$ cat src/rtl/key_event_decoder.sv
// Classifies debounced key gestures as SHORT, LONG or DOUBLE and presents each
// one as a single-entry event with a valid/ready handshake and a sticky drop flag.
module key_event_decoder #(
  parameter logic        ACTIVE      = 1'b1,
  parameter int unsigned LONG_TIME   = 60000000,
  parameter int unsigned DCLICK_TIME = 18000000,
  parameter int unsigned BITS        = 26
) (
  input  logic       sys_clk,
  input  logic       sys_rst,
  input  logic       key_i,
  input  logic       evt_ready,
  output logic       evt_valid,
  output logic [1:0] evt_code,
  output logic       evt_ovf,
  output logic       key_pressed
);

  localparam logic [1:0] CODE_NONE   = 2'b00;
  localparam logic [1:0] CODE_SHORT  = 2'b01;
  localparam logic [1:0] CODE_LONG   = 2'b10;
  localparam logic [1:0] CODE_DOUBLE = 2'b11;

  localparam logic [BITS-1:0] LONG_LAST   = BITS'(LONG_TIME - 32'd1);
  localparam logic [BITS-1:0] DCLICK_LAST = BITS'(DCLICK_TIME - 32'd1);
  localparam logic [BITS-1:0] CNT_ONE     = {{(BITS-1){1'b0}}, 1'b1};

  typedef enum logic [2:0] {
    ST_IDLE   = 3'd0,
    ST_PRESS1 = 3'd1,
    ST_WAIT2  = 3'd2,
    ST_PRESS2 = 3'd3,
    ST_HELD   = 3'd4
  } state_t;

  state_t          state_r, state_s;
  logic [BITS-1:0] cnt_r, cnt_s;
  logic            prev_r;
  logic            press_s, release_s;
  logic            emit_s;
  logic [1:0]      emit_code_s;
  logic            evt_valid_s, evt_ovf_s;
  logic [1:0]      evt_code_s;

  assign press_s   = key_pressed & ~prev_r;
  assign release_s = ~key_pressed & prev_r;

  // Gesture FSM: next state, gesture counter and event emission.
  always_comb begin
    state_s     = state_r;
    cnt_s       = cnt_r;
    emit_s      = 1'b0;
    emit_code_s = CODE_NONE;
    case (state_r)
      ST_IDLE: begin
        if (press_s) state_s = ST_PRESS1;
        else         state_s = ST_IDLE;
      end
      ST_PRESS1: begin
        if (release_s) begin
          state_s = ST_WAIT2;
        end else if (cnt_r == LONG_LAST) begin
          emit_s      = 1'b1;
          emit_code_s = CODE_LONG;
          state_s     = ST_HELD;
        end else begin
          cnt_s = cnt_r + CNT_ONE;
        end
      end
      ST_WAIT2: begin
        if (press_s) begin
          state_s = ST_PRESS2;
        end else if (cnt_r == DCLICK_LAST) begin
          emit_s      = 1'b1;
          emit_code_s = CODE_SHORT;
          state_s     = ST_IDLE;
        end else begin
          cnt_s = cnt_r + CNT_ONE;
        end
      end
      ST_PRESS2: begin
        // Second press length is irrelevant: only its release matters.
        if (release_s) begin
          emit_s      = 1'b1;
          emit_code_s = CODE_DOUBLE;
          state_s     = ST_IDLE;
        end else begin
          state_s = ST_PRESS2;
        end
      end
      ST_HELD: begin
        if (release_s) state_s = ST_IDLE;
        else           state_s = ST_HELD;
      end
      default: begin
        state_s = ST_IDLE;
      end
    endcase
    if (state_s != state_r) cnt_s = '0;
    else                    cnt_s = cnt_s;
  end

  // Single-entry event slot: load, accept, or drop-and-flag when stalled.
  always_comb begin
    evt_valid_s = evt_valid;
    evt_code_s  = evt_code;
    evt_ovf_s   = evt_ovf;
    if (emit_s && (!evt_valid || evt_ready)) begin
      evt_valid_s = 1'b1;
      evt_code_s  = emit_code_s;
    end else if (emit_s) begin
      evt_ovf_s = 1'b1;
    end else if (evt_valid && evt_ready) begin
      evt_valid_s = 1'b0;
      evt_code_s  = CODE_NONE;
    end else begin
      evt_valid_s = evt_valid;
    end
  end

  // State, counter, input sampling and output registers.
  always_ff @(posedge sys_clk) begin
    if (sys_rst) begin
      state_r     <= ST_IDLE;
      cnt_r       <= '0;
      prev_r      <= 1'b0;
      key_pressed <= 1'b0;
      evt_valid   <= 1'b0;
      evt_code    <= CODE_NONE;
      evt_ovf     <= 1'b0;
    end else begin
      state_r     <= state_s;
      cnt_r       <= cnt_s;
      prev_r      <= key_pressed;
      key_pressed <= (key_i == ACTIVE);
      evt_valid   <= evt_valid_s;
      evt_code    <= evt_code_s;
      evt_ovf     <= evt_ovf_s;
    end
  end

endmodule

$ cat config.mk
export PLATFORM = ihp-sg13g2
export DESIGN_NAME = key_event_decoder
export DESIGN_NICKNAME = d
export VERILOG_FILES = /design/src/rtl/key_event_decoder.sv
export SDC_FILE = /design/constraint.sdc
export NUM_CORES = 1
export LEC_CHECK = 0
export ABC_AREA = 1
export BUFFER_PORTS_ARGS = -buffer_cell sg13g2_buf_2
export CAP_MARGIN = 20
export CORE_MARGIN = 18
export CORE_UTILIZATION = 50
export DETAILED_ROUTE_END_ITERATION = 12
export PLACE_DENSITY = 0.69
export SYNTH_ARGS = -nofsm -noshare
export SYNTH_HDL_FRONTEND = slang
export SYNTH_SLANG_ARGS = --single-unit
export TNS_END_PERCENT = 50
$ cat constraint.sdc
create_clock -name sys_clk -period 2.2 [get_ports sys_clk]
set_input_delay 0.22 -clock sys_clk [delete_from_list [all_inputs] [get_ports sys_clk]]
set_output_delay 0.22 -clock sys_clk [all_outputs]
set_load 0.01 [all_outputs]
Word-level counts from Yosys, hierarchy flattened
Cells that the tools add are included.

storage, ports and cells
  register bits after elaboration = 35
  input bits = 4
  output and inout port bits = 5
  word-level logic and storage cells = 67

operators by class
  add/subtract/negate cells = 1
  equal/unequal tests = 12
  mux-type cells = 31
  bitwise gates (word level) = 5
  reduce and logical (&&, ||, !) cells = 11

operators with widths
  kind                                                                     number
  26-bit two-way mux                                                       4
  26-bit one-hot mux with 2 select lines                                   1
  26-bit by 1-bit adder with 26-bit output, second input constant          1
  26-bit by 25-bit == test with 1-bit output, second input constant        1
  26-bit == test, second input constant                                    1
  3-bit two-way mux                                                        5
  3-bit one-hot mux with 5 select lines                                    1
  2-bit two-way mux                                                        7
  1-bit two-way mux                                                        11
  2-bit inequality test, second input constant                             4
  3-bit by 2-bit == test with 1-bit output, second input constant          2
  2-bit one-hot mux with 3 select lines                                    1
  5-bit AND reduction                                                      1
  2-bit AND reduction                                                      2
  2-bit nonzero test                                                       2
  3-bit by 1-bit == test with 1-bit output, second input constant          1
  3-bit == test, second input constant                                     1
  3-bit zero test                                                          1
  3-bit inequality test                                                    1
  1-bit inverter                                                           3
  1-bit one-hot mux with 3 select lines                                    1
  1-bit bitwise AND                                                        2
  1-bit logical AND                                                        2
  2-bit by 1-bit inequality test with 1-bit output, second input constant  1
  3 further kinds                                                          3

Longest topological paths before layout
Gate-level depths: netlist of the first run.

  depth after elaboration = 7
  depth in mapped cells = 16
  mapped depth without buffers = 16

Least setup slack after synthesis of the first run
OpenSTA, ideal clock, no wires.

  path kind = reg-to-reg
  from = register cnt_r[5]
  to = register cnt_r[24]
  library setup time = 0.118 ns
  data arrival time = 1.263 ns
  data required time = 2.082 ns
  path slack = 0.819 ns
  stages on the path, launching flop included = 12
  path buffers = 0
  clock period less this slack = 1.381 ns
  cells stage by stage = dfrbpq_1 nand2_2 nor2_2 nand3_1 or2_1 nor2_2 nand4_1 nor3_2 nand3_1 nor2_1 nor2_1 nor2_2

on the way
  longest elaborated chain between the ends = 6
  elaborated cells on any way between the ends = 18
  classes of those cells = add/sub (1); eq/ne (5); mux (10); reduce/logical (2)

RTL lines
  item                                                                                              RTL line  text
  start, declared                                                                                   37        logic [BITS-1:0] cnt_r, cnt_s;
  start signal, assigned                                                                            133       cnt_r <= cnt_s;
  parallel branches: the longest is 6 deep, another holds 26-bit by 1-bit adder with 26-bit output  --

Several ways; the timed one is not identified. The select of a mux whose other input is x is not followed.
A chain may end at the register's enable or synchronous reset.

Worst setup path in the final report of the first run
  from = register cnt_r[21]
  to = register cnt_r[24]

Same word-level chain as after synthesis.

==> results of run 1 <==
==> worst max-delay path, stage by stage, from the launching register on <==
cell             delay, ns
sg13g2_dfrbpq_1       0.21
sg13g2_inv_1          0.07
sg13g2_nand2_1        0.06
sg13g2_nor3_1         0.23
sg13g2_nand3_1        0.19
sg13g2_nand2_1        0.08
sg13g2_nand2_1        0.06
sg13g2_xnor2_1        0.08
sg13g2_nand2_1        0.24
sg13g2_buf_1          0.18
sg13g2_inv_1          0.09
sg13g2_nand2_1        0.08
sg13g2_nor2_2         0.06
==> worst paths after layout <==
| path | slack [ns] | endpoint | cells after the start |
|---|---|---|---|
| setup / recovery | 0.46 | cnt_r[24]$_SDFFE_PP0P_ | 12 |
| hold / removal | 0.13 | key_pressed$_SDFF_PP0_ | 2 |
| setup reg to reg | 0.46 | cnt_r[24]$_SDFFE_PP0P_ | 12 |
| hold reg to reg | 0.29 | evt_ovf$_SDFFE_PP0P_ | 2 |
==> area by class of cell <==
class	count	share of cell area, %
inverters	42	5.747
multi-input cells	182	38.69
clock buffers	9	3.258
repair buffers	12	2.534
clock inverters	5	0.6787
tie cells	35	6.335
flip-flops and latches	35	42.76
==> flip-flops by register name (all words and copies together), names as in the netlist <==
signal,count
evt_ovf,1
key_pressed,1
state_r,3
evt_valid,1
prev_r,1
evt_code,2
cnt_r,26
==> through the flow <==
stage                     util (%)  hold WS, ns  cells
final                        60.48       0.1282    320
after global routing         60.48       0.1147    320
after CTS                    60.48       0.1202    320
after detailed placement     58.10       0.2752    306
after global placement       58.10       0.2734    306
after floorplan                  -       0.2846    297
==> where the power goes <==
part	internal, mW	switching [mW]
logic	0.0141	0.0361
clock network	0.157	0.157
registers	0.865	0.00280
total	1.04	0.196
==> cells by family after synthesis <==
kind of cell | after synthesis | synth area share [%]
simple gates | 160 | 37.88
buf+inv | 45 | 7.154
flops | 35 | 48.64
compound gates | 20 | 5.301
xor+xnor | 2 | 0.8235
other cells | 1 | 0.2059
==> routing by layer <==
metal	wire length, µm	vias to the layer above	GRT usage [%]
Metal1	-	944	-
Metal3	2207	11	8.802
Metal5	0	-	0
Metal4	49	0	0
Metal2	2832	689	14.41
==> cells in the final DEF (no fill, tap or decap) <==
cell type        synthesis  layout
sg13g2_a21oi_1          13      13
sg13g2_a21oi_2           1       1
sg13g2_and2_1            1       1
sg13g2_buf_1             3       4
sg13g2_buf_2             0       8
sg13g2_buf_4             0       9
sg13g2_dfrbpq_1         35      35
sg13g2_inv_1            41      46
sg13g2_inv_2             1       1
sg13g2_nand2_1          42      42
sg13g2_nand2_2           4       4
sg13g2_nand2b_1          1       1
sg13g2_nand3_1          12      12
sg13g2_nand4_1           9       9
sg13g2_nor2_1           46      46
sg13g2_nor2_2            3       3
sg13g2_nor2b_1          10      10
sg13g2_nor2b_2           1       1
sg13g2_nor3_1           27      27
sg13g2_nor3_2            1       1
sg13g2_nor4_1            2       2
sg13g2_o21ai_1           6       6
sg13g2_or2_1             1       1
sg13g2_tiehi             1      35
sg13g2_xnor2_1           2       2
==> out/results.ini, run 1 <==
[synth]
synth_top_cells_by_count=sg13g2_nor2_1, sg13g2_nand2_1, sg13g2_inv_1, sg13g2_dfrbpq_1, sg13g2_nor3_1
postSynthRegisterBits=35
post_synth_inst_count=263
post-synth-top-area-cell=sg13g2_dfrbpq_1
synth.most_common_cell=sg13g2_nor2_1
yosys-top-cells-area=sg13g2_dfrbpq_1, sg13g2_nor2_1, sg13g2_nand2_1
synth.top_cell.area_share_pct=48.64
post_synth.cell_area_avg_um2=13.40
yosys_warnings=1
synth-seq-area-share_pct=48.64
netlist_area_mm2=0.003525
synthDistinctLibCells=23
most_used_dff_post_synth=sg13g2_dfrbpq_1

[finish]
multiInputGateArea_mm2=0.001551
drive_gt1_share_pct=8.750
layout.area.seq_mm2=0.001715
nets=321
antenna_cells_inserted=0
synthToLayoutAreaGrowth_pct=13.74
filler_cell_count=388
layout.cell_area.non_filler_mm2=0.004010

[pwr]
static-leakage-power_nw=169.6
irDropWorstVdd_uv=4127
powerDensity_mw_per_mm2=307.1
total_power_mw=1.231

[clock_network]
postCtsSetupBuffers=0
tritoncts.num_buffers=9
insertion_delay_of_the_later_clocked_pin_in_the_worst_skew_pair_ns=0.23
cts_tree=done
cts-htree-levels=3
clkTransAtPathRegs_ns=0.04
cts_hold_buffers=0
cts_resized=0
cts.root.buffer_cell=sg13g2_buf_4
bufs_on_longest_clock_path=2
cts.sink_count=35

[sta]
final-hold-violation-count=0
postLayoutSetupSlackWorst_ns=0.4597
max_clock_freq_mhz=574.6
final_min_period_over_clock_period_pct=79.11
slew_violations=0
period_minus_slack_ns=1.740
fanout_violations=0
relative_slew_margins_pct=88.98
rsz_0062_raised_after_global_routing=no
setup_viol=0
timing.clock.skew_ns=0.01005
accumulated_negative_setup_slack_ns=0
tightestPinTransition_ns=0.2763

[detailed_routing]
drc=0
drt.antenna.violating_nets=0
drt_first_pass_iters=4
postRouteWirelength_mm=5.089
drt_iter0_markers=50
avgRoutedWirePerCell_um=15.90
viasPerCell=5.138
via_count=1644

[setup_path]
critPathLaunch=cnt_r[21]$_SDFFE_PP0P_
critical_path_data_arrival_time_ns=1.85
start_kind=flop
regToRegStartpoint=cnt_r[21]$_SDFFE_PP0P_
setup.worst_path.class=flop to flop
critical_path.endpoint_type=flop
cp_max_fo=8
required_ns=2.31

[floorplan]
die_height_um=120.0
num_rows=21
floorplan.die.width_um=120.0
fp.coreArea_mm2=0.006630
pin_count=9
initial_core_util_pct=53.17
design.die.area_mm2=0.01439
floorplan.tapcells=0

[place]
area_post_placement_mm2=0.003852
gpl.final_weighted_congestion=0.4355
post-place-ws_ns=0.4391
dp_hpwl_mm=4.041
buffer_ports.inserted=8

[global_routing]
grt_pass1_wl_mm=9.043
grt_pass1_vias=1694
antenna_found_initial=0
grtUsageTotal_pct=5.637
largest_net_degree_at_the_start_of_global_routing=9
grt.overflow.total=0

[min_path]
hold_class=primary input to flop
hold_start=sys_rst

[job]
maxCapViolCount=0

[outcome]
status=finished, final reports clean

Power figures use the tool's default switching activity.
==> run 2: changes to the inputs <==
Settings changed: PLACE_DENSITY 0.69 to 0.72.
Clock period 2.2 ns to 1.6 ns, I/O delays scaled along.
==> out/results.ini, run 2 (same netlist as run 1, synthesis figures left out) <==
[finish]
layout.cell_area.non_filler_mm2=0.004104  ; +2.4%
synthToLayoutAreaGrowth_pct=16.42
layout.cells.most_common_list=sg13g2_inv_1, sg13g2_nor2_1, sg13g2_nand2_1, sg13g2_tiehi, sg13g2_dfrbpq_1
antenna_cells_inserted=0  ; unchanged
layoutNonFillerInstCount=328  ; +2.5%
multiInputGateArea_mm2=0.001580  ; +1.9%
layout_top_registers=cnt_r (26), state_r (3), evt_code (2)
filler_cell_count=373  ; -3.9%
drive_gt1_share_pct=11.28  ; +2.5 points
most_flops_register=cnt_r
layout.area.seq_mm2=0.001716  ; +0.11%
fin_util_pct=61.90  ; +1.4 points
largest_register_ffs=26  ; unchanged
nets=329  ; +2.5%

[pwr]
p_clk_share_pct=24.8  ; -0.6 points
pwr-share-seq_pct=70.8  ; +0.3 points
irDropWorstVdd_uv=3027  ; -27%
powerDensity_mw_per_mm2=410.9  ; +34%
p_switching_mw=0.2592  ; +33%
static-leakage-power_nw=167.3  ; -1.4%
p_int_mw=1.427  ; +38%
switching_share_pct=15.37  ; -0.51 points
combinationalPowerShare_pct=4.4  ; +0.3 points
total_power_mw=1.686  ; +37%

[place]
dp_cells=312  ; +2.0%
gpl.final_weighted_congestion=0.4384  ; +0.67%
post-place-ws_ns=0.09822  ; -0.3409 ns
dp_hpwl_mm=4.446  ; +10%
area_post_placement_mm2=0.003899  ; +1.2%
buffer_ports.inserted=8  ; unchanged

[floorplan]
initial_core_util_pct=53.17  ; unchanged
floorplan.die.width_um=120.0  ; unchanged
num_rows=21  ; unchanged
die_height_um=120.0  ; unchanged
pin_count=9  ; unchanged
floorplan.tapcells=0  ; unchanged
design.die.area_mm2=0.01439  ; unchanged
fp.coreArea_mm2=0.006630  ; unchanged

[global_routing]
grt_pass1_vias=1783  ; +5.3%
grt_pass1_wl_mm=9.842  ; +8.8%
grtUsageTotal_pct=6.140  ; +0.50 points
antenna_found_initial=0  ; unchanged
grt.overflow.total=0  ; unchanged
largest_net_degree_at_the_start_of_global_routing=9  ; unchanged

[min_path]
hold_depth=2  ; unchanged
hold_class=primary input to flop
hold_start=sys_rst
timing.hold.worst_endpoint=key_pressed$_SDFF_PP0_

[detailed_routing]
avgRoutedWirePerCell_um=17.31  ; +8.9%
via_count=1776  ; +8.0%
postRouteWirelength_mm=5.678  ; +12%
drt.antenna.violating_nets=0  ; unchanged
viasPerCell=5.415  ; +5.4%
drt_iter0_markers=123  ; +150%
drc=0  ; unchanged
drt_first_pass_iters=4  ; unchanged

[sta]
max_clock_freq_mhz=685.6  ; +19%
hold-worst-slack_ns=0.06324  ; -0.06500 ns
timing.clock.skew_ns=0.006335  ; -0.003713 ns
final-hold-violation-count=0  ; unchanged
relative_slew_margins_pct=93.07  ; +4.1 points
setup_viol=0  ; unchanged
final_min_period_over_clock_period_pct=91.16  ; +12 points
slew_violations=0  ; unchanged
rsz_0062_raised_after_global_routing=yes
period_minus_slack_ns=1.459  ; -0.2818 ns
fanout_violations=0  ; unchanged
tightestPinTransition_ns=0.1738  ; -0.1025 ns
postLayoutSetupSlackWorst_ns=0.1414  ; -0.3182 ns
accumulated_negative_setup_slack_ns=0  ; unchanged

[clock_network]
cts-htree-levels=3  ; unchanged
tritoncts.num_buffers=9  ; unchanged
insertion_delay_of_the_later_clocked_pin_in_the_worst_skew_pair_ns=0.22  ; about the same
clkTransAtPathRegs_ns=0.04  ; about the same
cts.sink_count=35  ; unchanged
bufs_on_longest_clock_path=2  ; unchanged
cts.root.buffer_cell=sg13g2_buf_4
cts_tree=done

[setup_path]
regToRegStartpoint=cnt_r[0]$_SDFFE_PP0P_
cpPeakStageDelay_ns=0.21  ; -0.03 ns
cp_max_fo=3  ; -5
setup.worst_path.class=flop to flop
critPathLaunch=cnt_r[0]$_SDFFE_PP0P_
ff2ff_setup_slack_ns=0.14  ; -0.32 ns
cells_on_worst_reg2reg_path=11  ; -1
critical_path_data_arrival_time_ns=1.55  ; -0.30 ns
start_kind=flop
critical_path.endpoint_type=flop
slowest_stage=sg13g2_dfrbpq_1
crit-reg2reg-capture=cnt_r[25]$_SDFFE_PP0P_
cp_cell_sequence=nand2_2 > nor2b_2 > nand3_1 > buf_1 > nor3_1 > nand4_1 > nor4_1 > nand4_1 > nand2_1 > nand2_1 > a21oi_1
required_ns=1.69  ; -0.62 ns

[outcome]
status=finished, final reports clean

[job]
maxCapViolCount=0  ; unchanged

## run 2: cell count changes in the layout (fill, tap and decap cells not counted), sizes merged
cell,change
buf,+8
## run 2: critical path: cells and delay by family (launching register included)
kind / cells / cell delay (ns)
AOI/OAI and AO/OA: 1 / 0.07
buffers and inverters: 1 / 0.11
DFF: 1 / 0.21
and+or+nand+nor: 9 / 0.93
## run 2: cell type report
cell class	instances	share of cell area, %
sequential	35	41.82
multi-input combinational	182	38.51
tie	35	6.189
inverter	42	5.615
timing repair buffer	20	4.023
clock buffer	9	3.183
clock inverter	5	0.6631
## run 2: timing repair
action / 4_1_cts / 5_1_grt
setup buffers: 0 / 2
hold buffers: 0 / 0
gates resized for setup: 0 / 7
setup endpoints to repair: 0 / 28
endpoints found under the hold margin: 0 / 0
## run 2: how the worst max path moves through the flow
| stage | endpoint | slack, ns | depth (start not counted) |
|---|---|---|---|
| finish | cnt_r[25]$_SDFFE_PP0P_ | 0.14 | 11 |
| floorplan | cnt_r[24]$_SDFFE_PP0P_ | 0.22 | 11 |
| global route | cnt_r[25]$_SDFFE_PP0P_ | -0.02 | 12 |
| CTS | cnt_r[6]$_SDFFE_PP0P_ | 0.07 | 12 |
| detailed placement | cnt_r[6]$_SDFFE_PP0P_ | 0.1 | 12 |
| global placement | cnt_r[6]$_SDFFE_PP0P_ | 0.15 | 12 |
## run 2: power by group through the flow
stage / registers, mW / logic [mW] / clock network (mW)
after detailed placement: 1.21 / 0.0699 / 0
after global placement: 1.21 / 0.0689 / 0
after global routing: 1.19 / 0.0844 / 0.471
after CTS: 1.19 / 0.0703 / 0.434
final: 1.19 / 0.0739 / 0.418
after floorplan: 1.21 / 0.0499 / 0
## run 2: metal layers
| layer | vias up | part of all wire, % | wire length (µm) | GRT usage (%) |
|---|---|---|---|---|
| Metal4 | 0 | 3.7 | 208 | 0 |
| Metal2 | 772 | 57 | 3262 | 16.67 |
| Metal1 | 962 | - | - | - |
| Metal5 | - | 0 | 0 | 0 |
| Metal3 | 42 | 39 | 2207 | 8.852 |
==> run 3: changes to the inputs <==
Settings changed: CORE_UTILIZATION 50 to 54, PLACE_DENSITY 0.72 to 0.77.
==> out/results.ini, run 3 (same netlist as run 1, synthesis figures left out) <==
[detailed_routing]
postRouteWirelength_mm=5.383  ; -5.2%
drc=0  ; unchanged
viasPerCell=5.162  ; -4.7%
via_count=1693  ; -4.7%
drt_iter0_markers=66  ; -46%
drt_first_pass_iters=4  ; unchanged
avgRoutedWirePerCell_um=16.41  ; -5.2%
drt.antenna.violating_nets=0  ; unchanged

[setup_path]
setup.worst_path.class=flop to flop
start_kind=flop
critical_path_data_arrival_time_ns=1.52  ; -0.03 ns
cp_cell_sequence=nor2_1 > inv_1 > nor2_1 > nand2_1 > nor2_1 > nand3_1 > nand2_1 > nand2_1 > xnor2_1 > nand2_2 > buf_1 > nor3_1
cp.depth=12  ; +1
ff2ff_setup_slack_ns=0.17  ; +0.03 ns
crit-reg2reg-capture=cnt_r[19]$_SDFFE_PP0P_
cells_on_worst_reg2reg_path=12  ; +1
critical_path.endpoint=cnt_r[19]$_SDFFE_PP0P_
critical_path.endpoint_type=flop
regToRegStartpoint=cnt_r[12]$_SDFFE_PP0P_
slowest_stage=sg13g2_dfrbpq_1
critPathLaunch=cnt_r[12]$_SDFFE_PP0P_
cp_max_fo=6  ; +3
cp_top_family=simple AND/OR/NAND/NOR gates
cpPeakStageDelay_ns=0.22  ; about the same
required_ns=1.69  ; about the same
count_of_buffer_and_inverter_cells_on_the_critical_path=2  ; +1

[sta]
fanout_violations=0  ; unchanged
tightestPinTransition_ns=0.1734  ; -0.0004370 ns
final-hold-violation-count=0  ; unchanged
max_clock_freq_mhz=698.9  ; +1.9%
relative_slew_margins_pct=93.08  ; about the same
setup_viol=0  ; unchanged
timing.clock.skew_ns=0.006822  ; +0.0004870 ns
period_minus_slack_ns=1.431  ; -0.02764 ns
hold-worst-slack_ns=0.07342  ; +0.01019 ns
slew_violations=0  ; unchanged
final_min_period_over_clock_period_pct=89.43  ; -1.7 points

[floorplan]
num_rows=21  ; unchanged
floorplan.die.width_um=116.8  ; -2.6%
die_height_um=116.8  ; -2.6%
fp.coreArea_mm2=0.006363  ; -4.0%
design.die.area_mm2=0.01364  ; -5.2%
initial_core_util_pct=55.40  ; +2.2 points
pin_count=9  ; unchanged
floorplan.tapcells=0  ; unchanged

[finish]
layout.cells.most_common_list=sg13g2_inv_1, sg13g2_nor2_1, sg13g2_nand2_1, sg13g2_dfrbpq_1, sg13g2_tiehi
layout_top_registers=cnt_r (26), state_r (3), evt_code (2)
filler_cell_count=357  ; -4.3%
most_flops_register=cnt_r
drive_gt1_share_pct=10.67  ; -0.61 points
nets=329  ; unchanged
layout.cell_area.non_filler_mm2=0.004097  ; -0.18%
antenna_cells_inserted=0  ; unchanged
synthToLayoutAreaGrowth_pct=16.21
largest_register_ffs=26  ; unchanged

[global_routing]
grt_pass1_wl_mm=9.388  ; -4.6%
grt.overflow.total=0  ; unchanged
grt_pass1_vias=1734  ; -2.7%
grtUsageTotal_pct=6.038  ; -0.10 points
largest_net_degree_at_the_start_of_global_routing=9  ; unchanged
antenna_found_initial=0  ; unchanged

[job]
maxCapViolCount=0  ; unchanged

[pwr]
total_power_mw=1.693  ; +0.39%
static-leakage-power_nw=150.9  ; -9.8%
irDropWorstVdd_uv=4541  ; +50%
powerDensity_mw_per_mm2=413.2  ; +0.57%

[clock_network]
cts_tree=done
insertion_delay_of_the_later_clocked_pin_in_the_worst_skew_pair_ns=0.23  ; about the same
cts.sink_count=35  ; unchanged
cts-htree-levels=3  ; unchanged
cts.root.buffer_cell=sg13g2_buf_4
bufs_on_longest_clock_path=2  ; unchanged
tritoncts.num_buffers=9  ; unchanged
clkTransAtPathRegs_ns=0.04  ; about the same
cts_hold_buffers=0  ; unchanged

[place]
area_post_placement_mm2=0.003881  ; -0.47%
dp_hpwl_mm=4.283  ; -3.7%
gpl.final_weighted_congestion=0.4536  ; +3.5%
buffer_ports.inserted=8  ; unchanged

[min_path]
hold_class=primary input to flop

[outcome]
status=finished, final reports clean

## run 3: cell types whose count changed in the layout (fill, tap and decap cells not counted)
cell / delta
sg13g2_buf_1: +1
sg13g2_buf_2: -1
sg13g2_nor2b_1: -1
sg13g2_nor3_2: -1
sg13g2_dfrbpq_1: +1
sg13g2_nor2b_2: +1
sg13g2_nor3_1: +1
sg13g2_dfrbpq_2: -1
## run 3: through the flow
step                std cells  setup slack, ns  utilization [%]    TNS, ns
finish                    328           0.1691            64.39          0
global route              328        -0.001869            64.39  -0.003578
CTS                       324          0.05616            63.47          0
detailed placement        310          0.06921            60.99          0
global placement          310           0.1027            60.99          0
floorplan                 297           0.2189                -          0
## run 3: cell type report
class / instances / area, µm² / share of cell area [%]
inverter: 42 / 230.4 / 5.624
clock inverter: 5 / 27.22 / 0.6643
tie: 35 / 254.0 / 6.200
sequential: 35 / 1715 / 41.85
multi-input combinational: 182 / 1577 / 38.49
timing repair buffer: 20 / 163.3 / 3.986
clock buffer: 9 / 130.6 / 3.189
## run 3: routing by layer
metal   wire length (µm)  GRT usage (%)  vias up
Metal1                 -              -      957
Metal2              3151          16.61      721
Metal3              2119          8.601       15
Metal4               112              0        0
Metal5                 0              0        -
## run 3: what timing repair did
action                                  in CTS  in global routing
hold endpoints to repair                     0                  0
gates resized for setup                      0                  7
endpoints found under the setup margin       0                 26
setup buffers                                0                  4
## run 3: worst min path at each step
stage / from / end / slack [ns] / cells after the start
floorplan: key_i / key_pressed$_SDFF_PP0_ / 0.25 / 1
global placement: evt_ovf$_SDFFE_PP0P_ / evt_ovf$_SDFFE_PP0P_ / 0.28 / 2
detailed placement: evt_ovf$_SDFFE_PP0P_ / evt_ovf$_SDFFE_PP0P_ / 0.28 / 2
CTS: sys_rst / state_r[1]$_SDFF_PP0_ / 0.07 / 2
global route: sys_rst / key_pressed$_SDFF_PP0_ / 0.05 / 2
finish: sys_rst / key_pressed$_SDFF_PP0_ / 0.07 / 2
## run 3: power by group
part | total, mW | switching, mW | internal, mW
Combinational | 0.0765 | 0.0526 | 0.0239
Clock | 0.423 | 0.208 | 0.215
Sequential | 1.19 | 0.00397 | 1.19
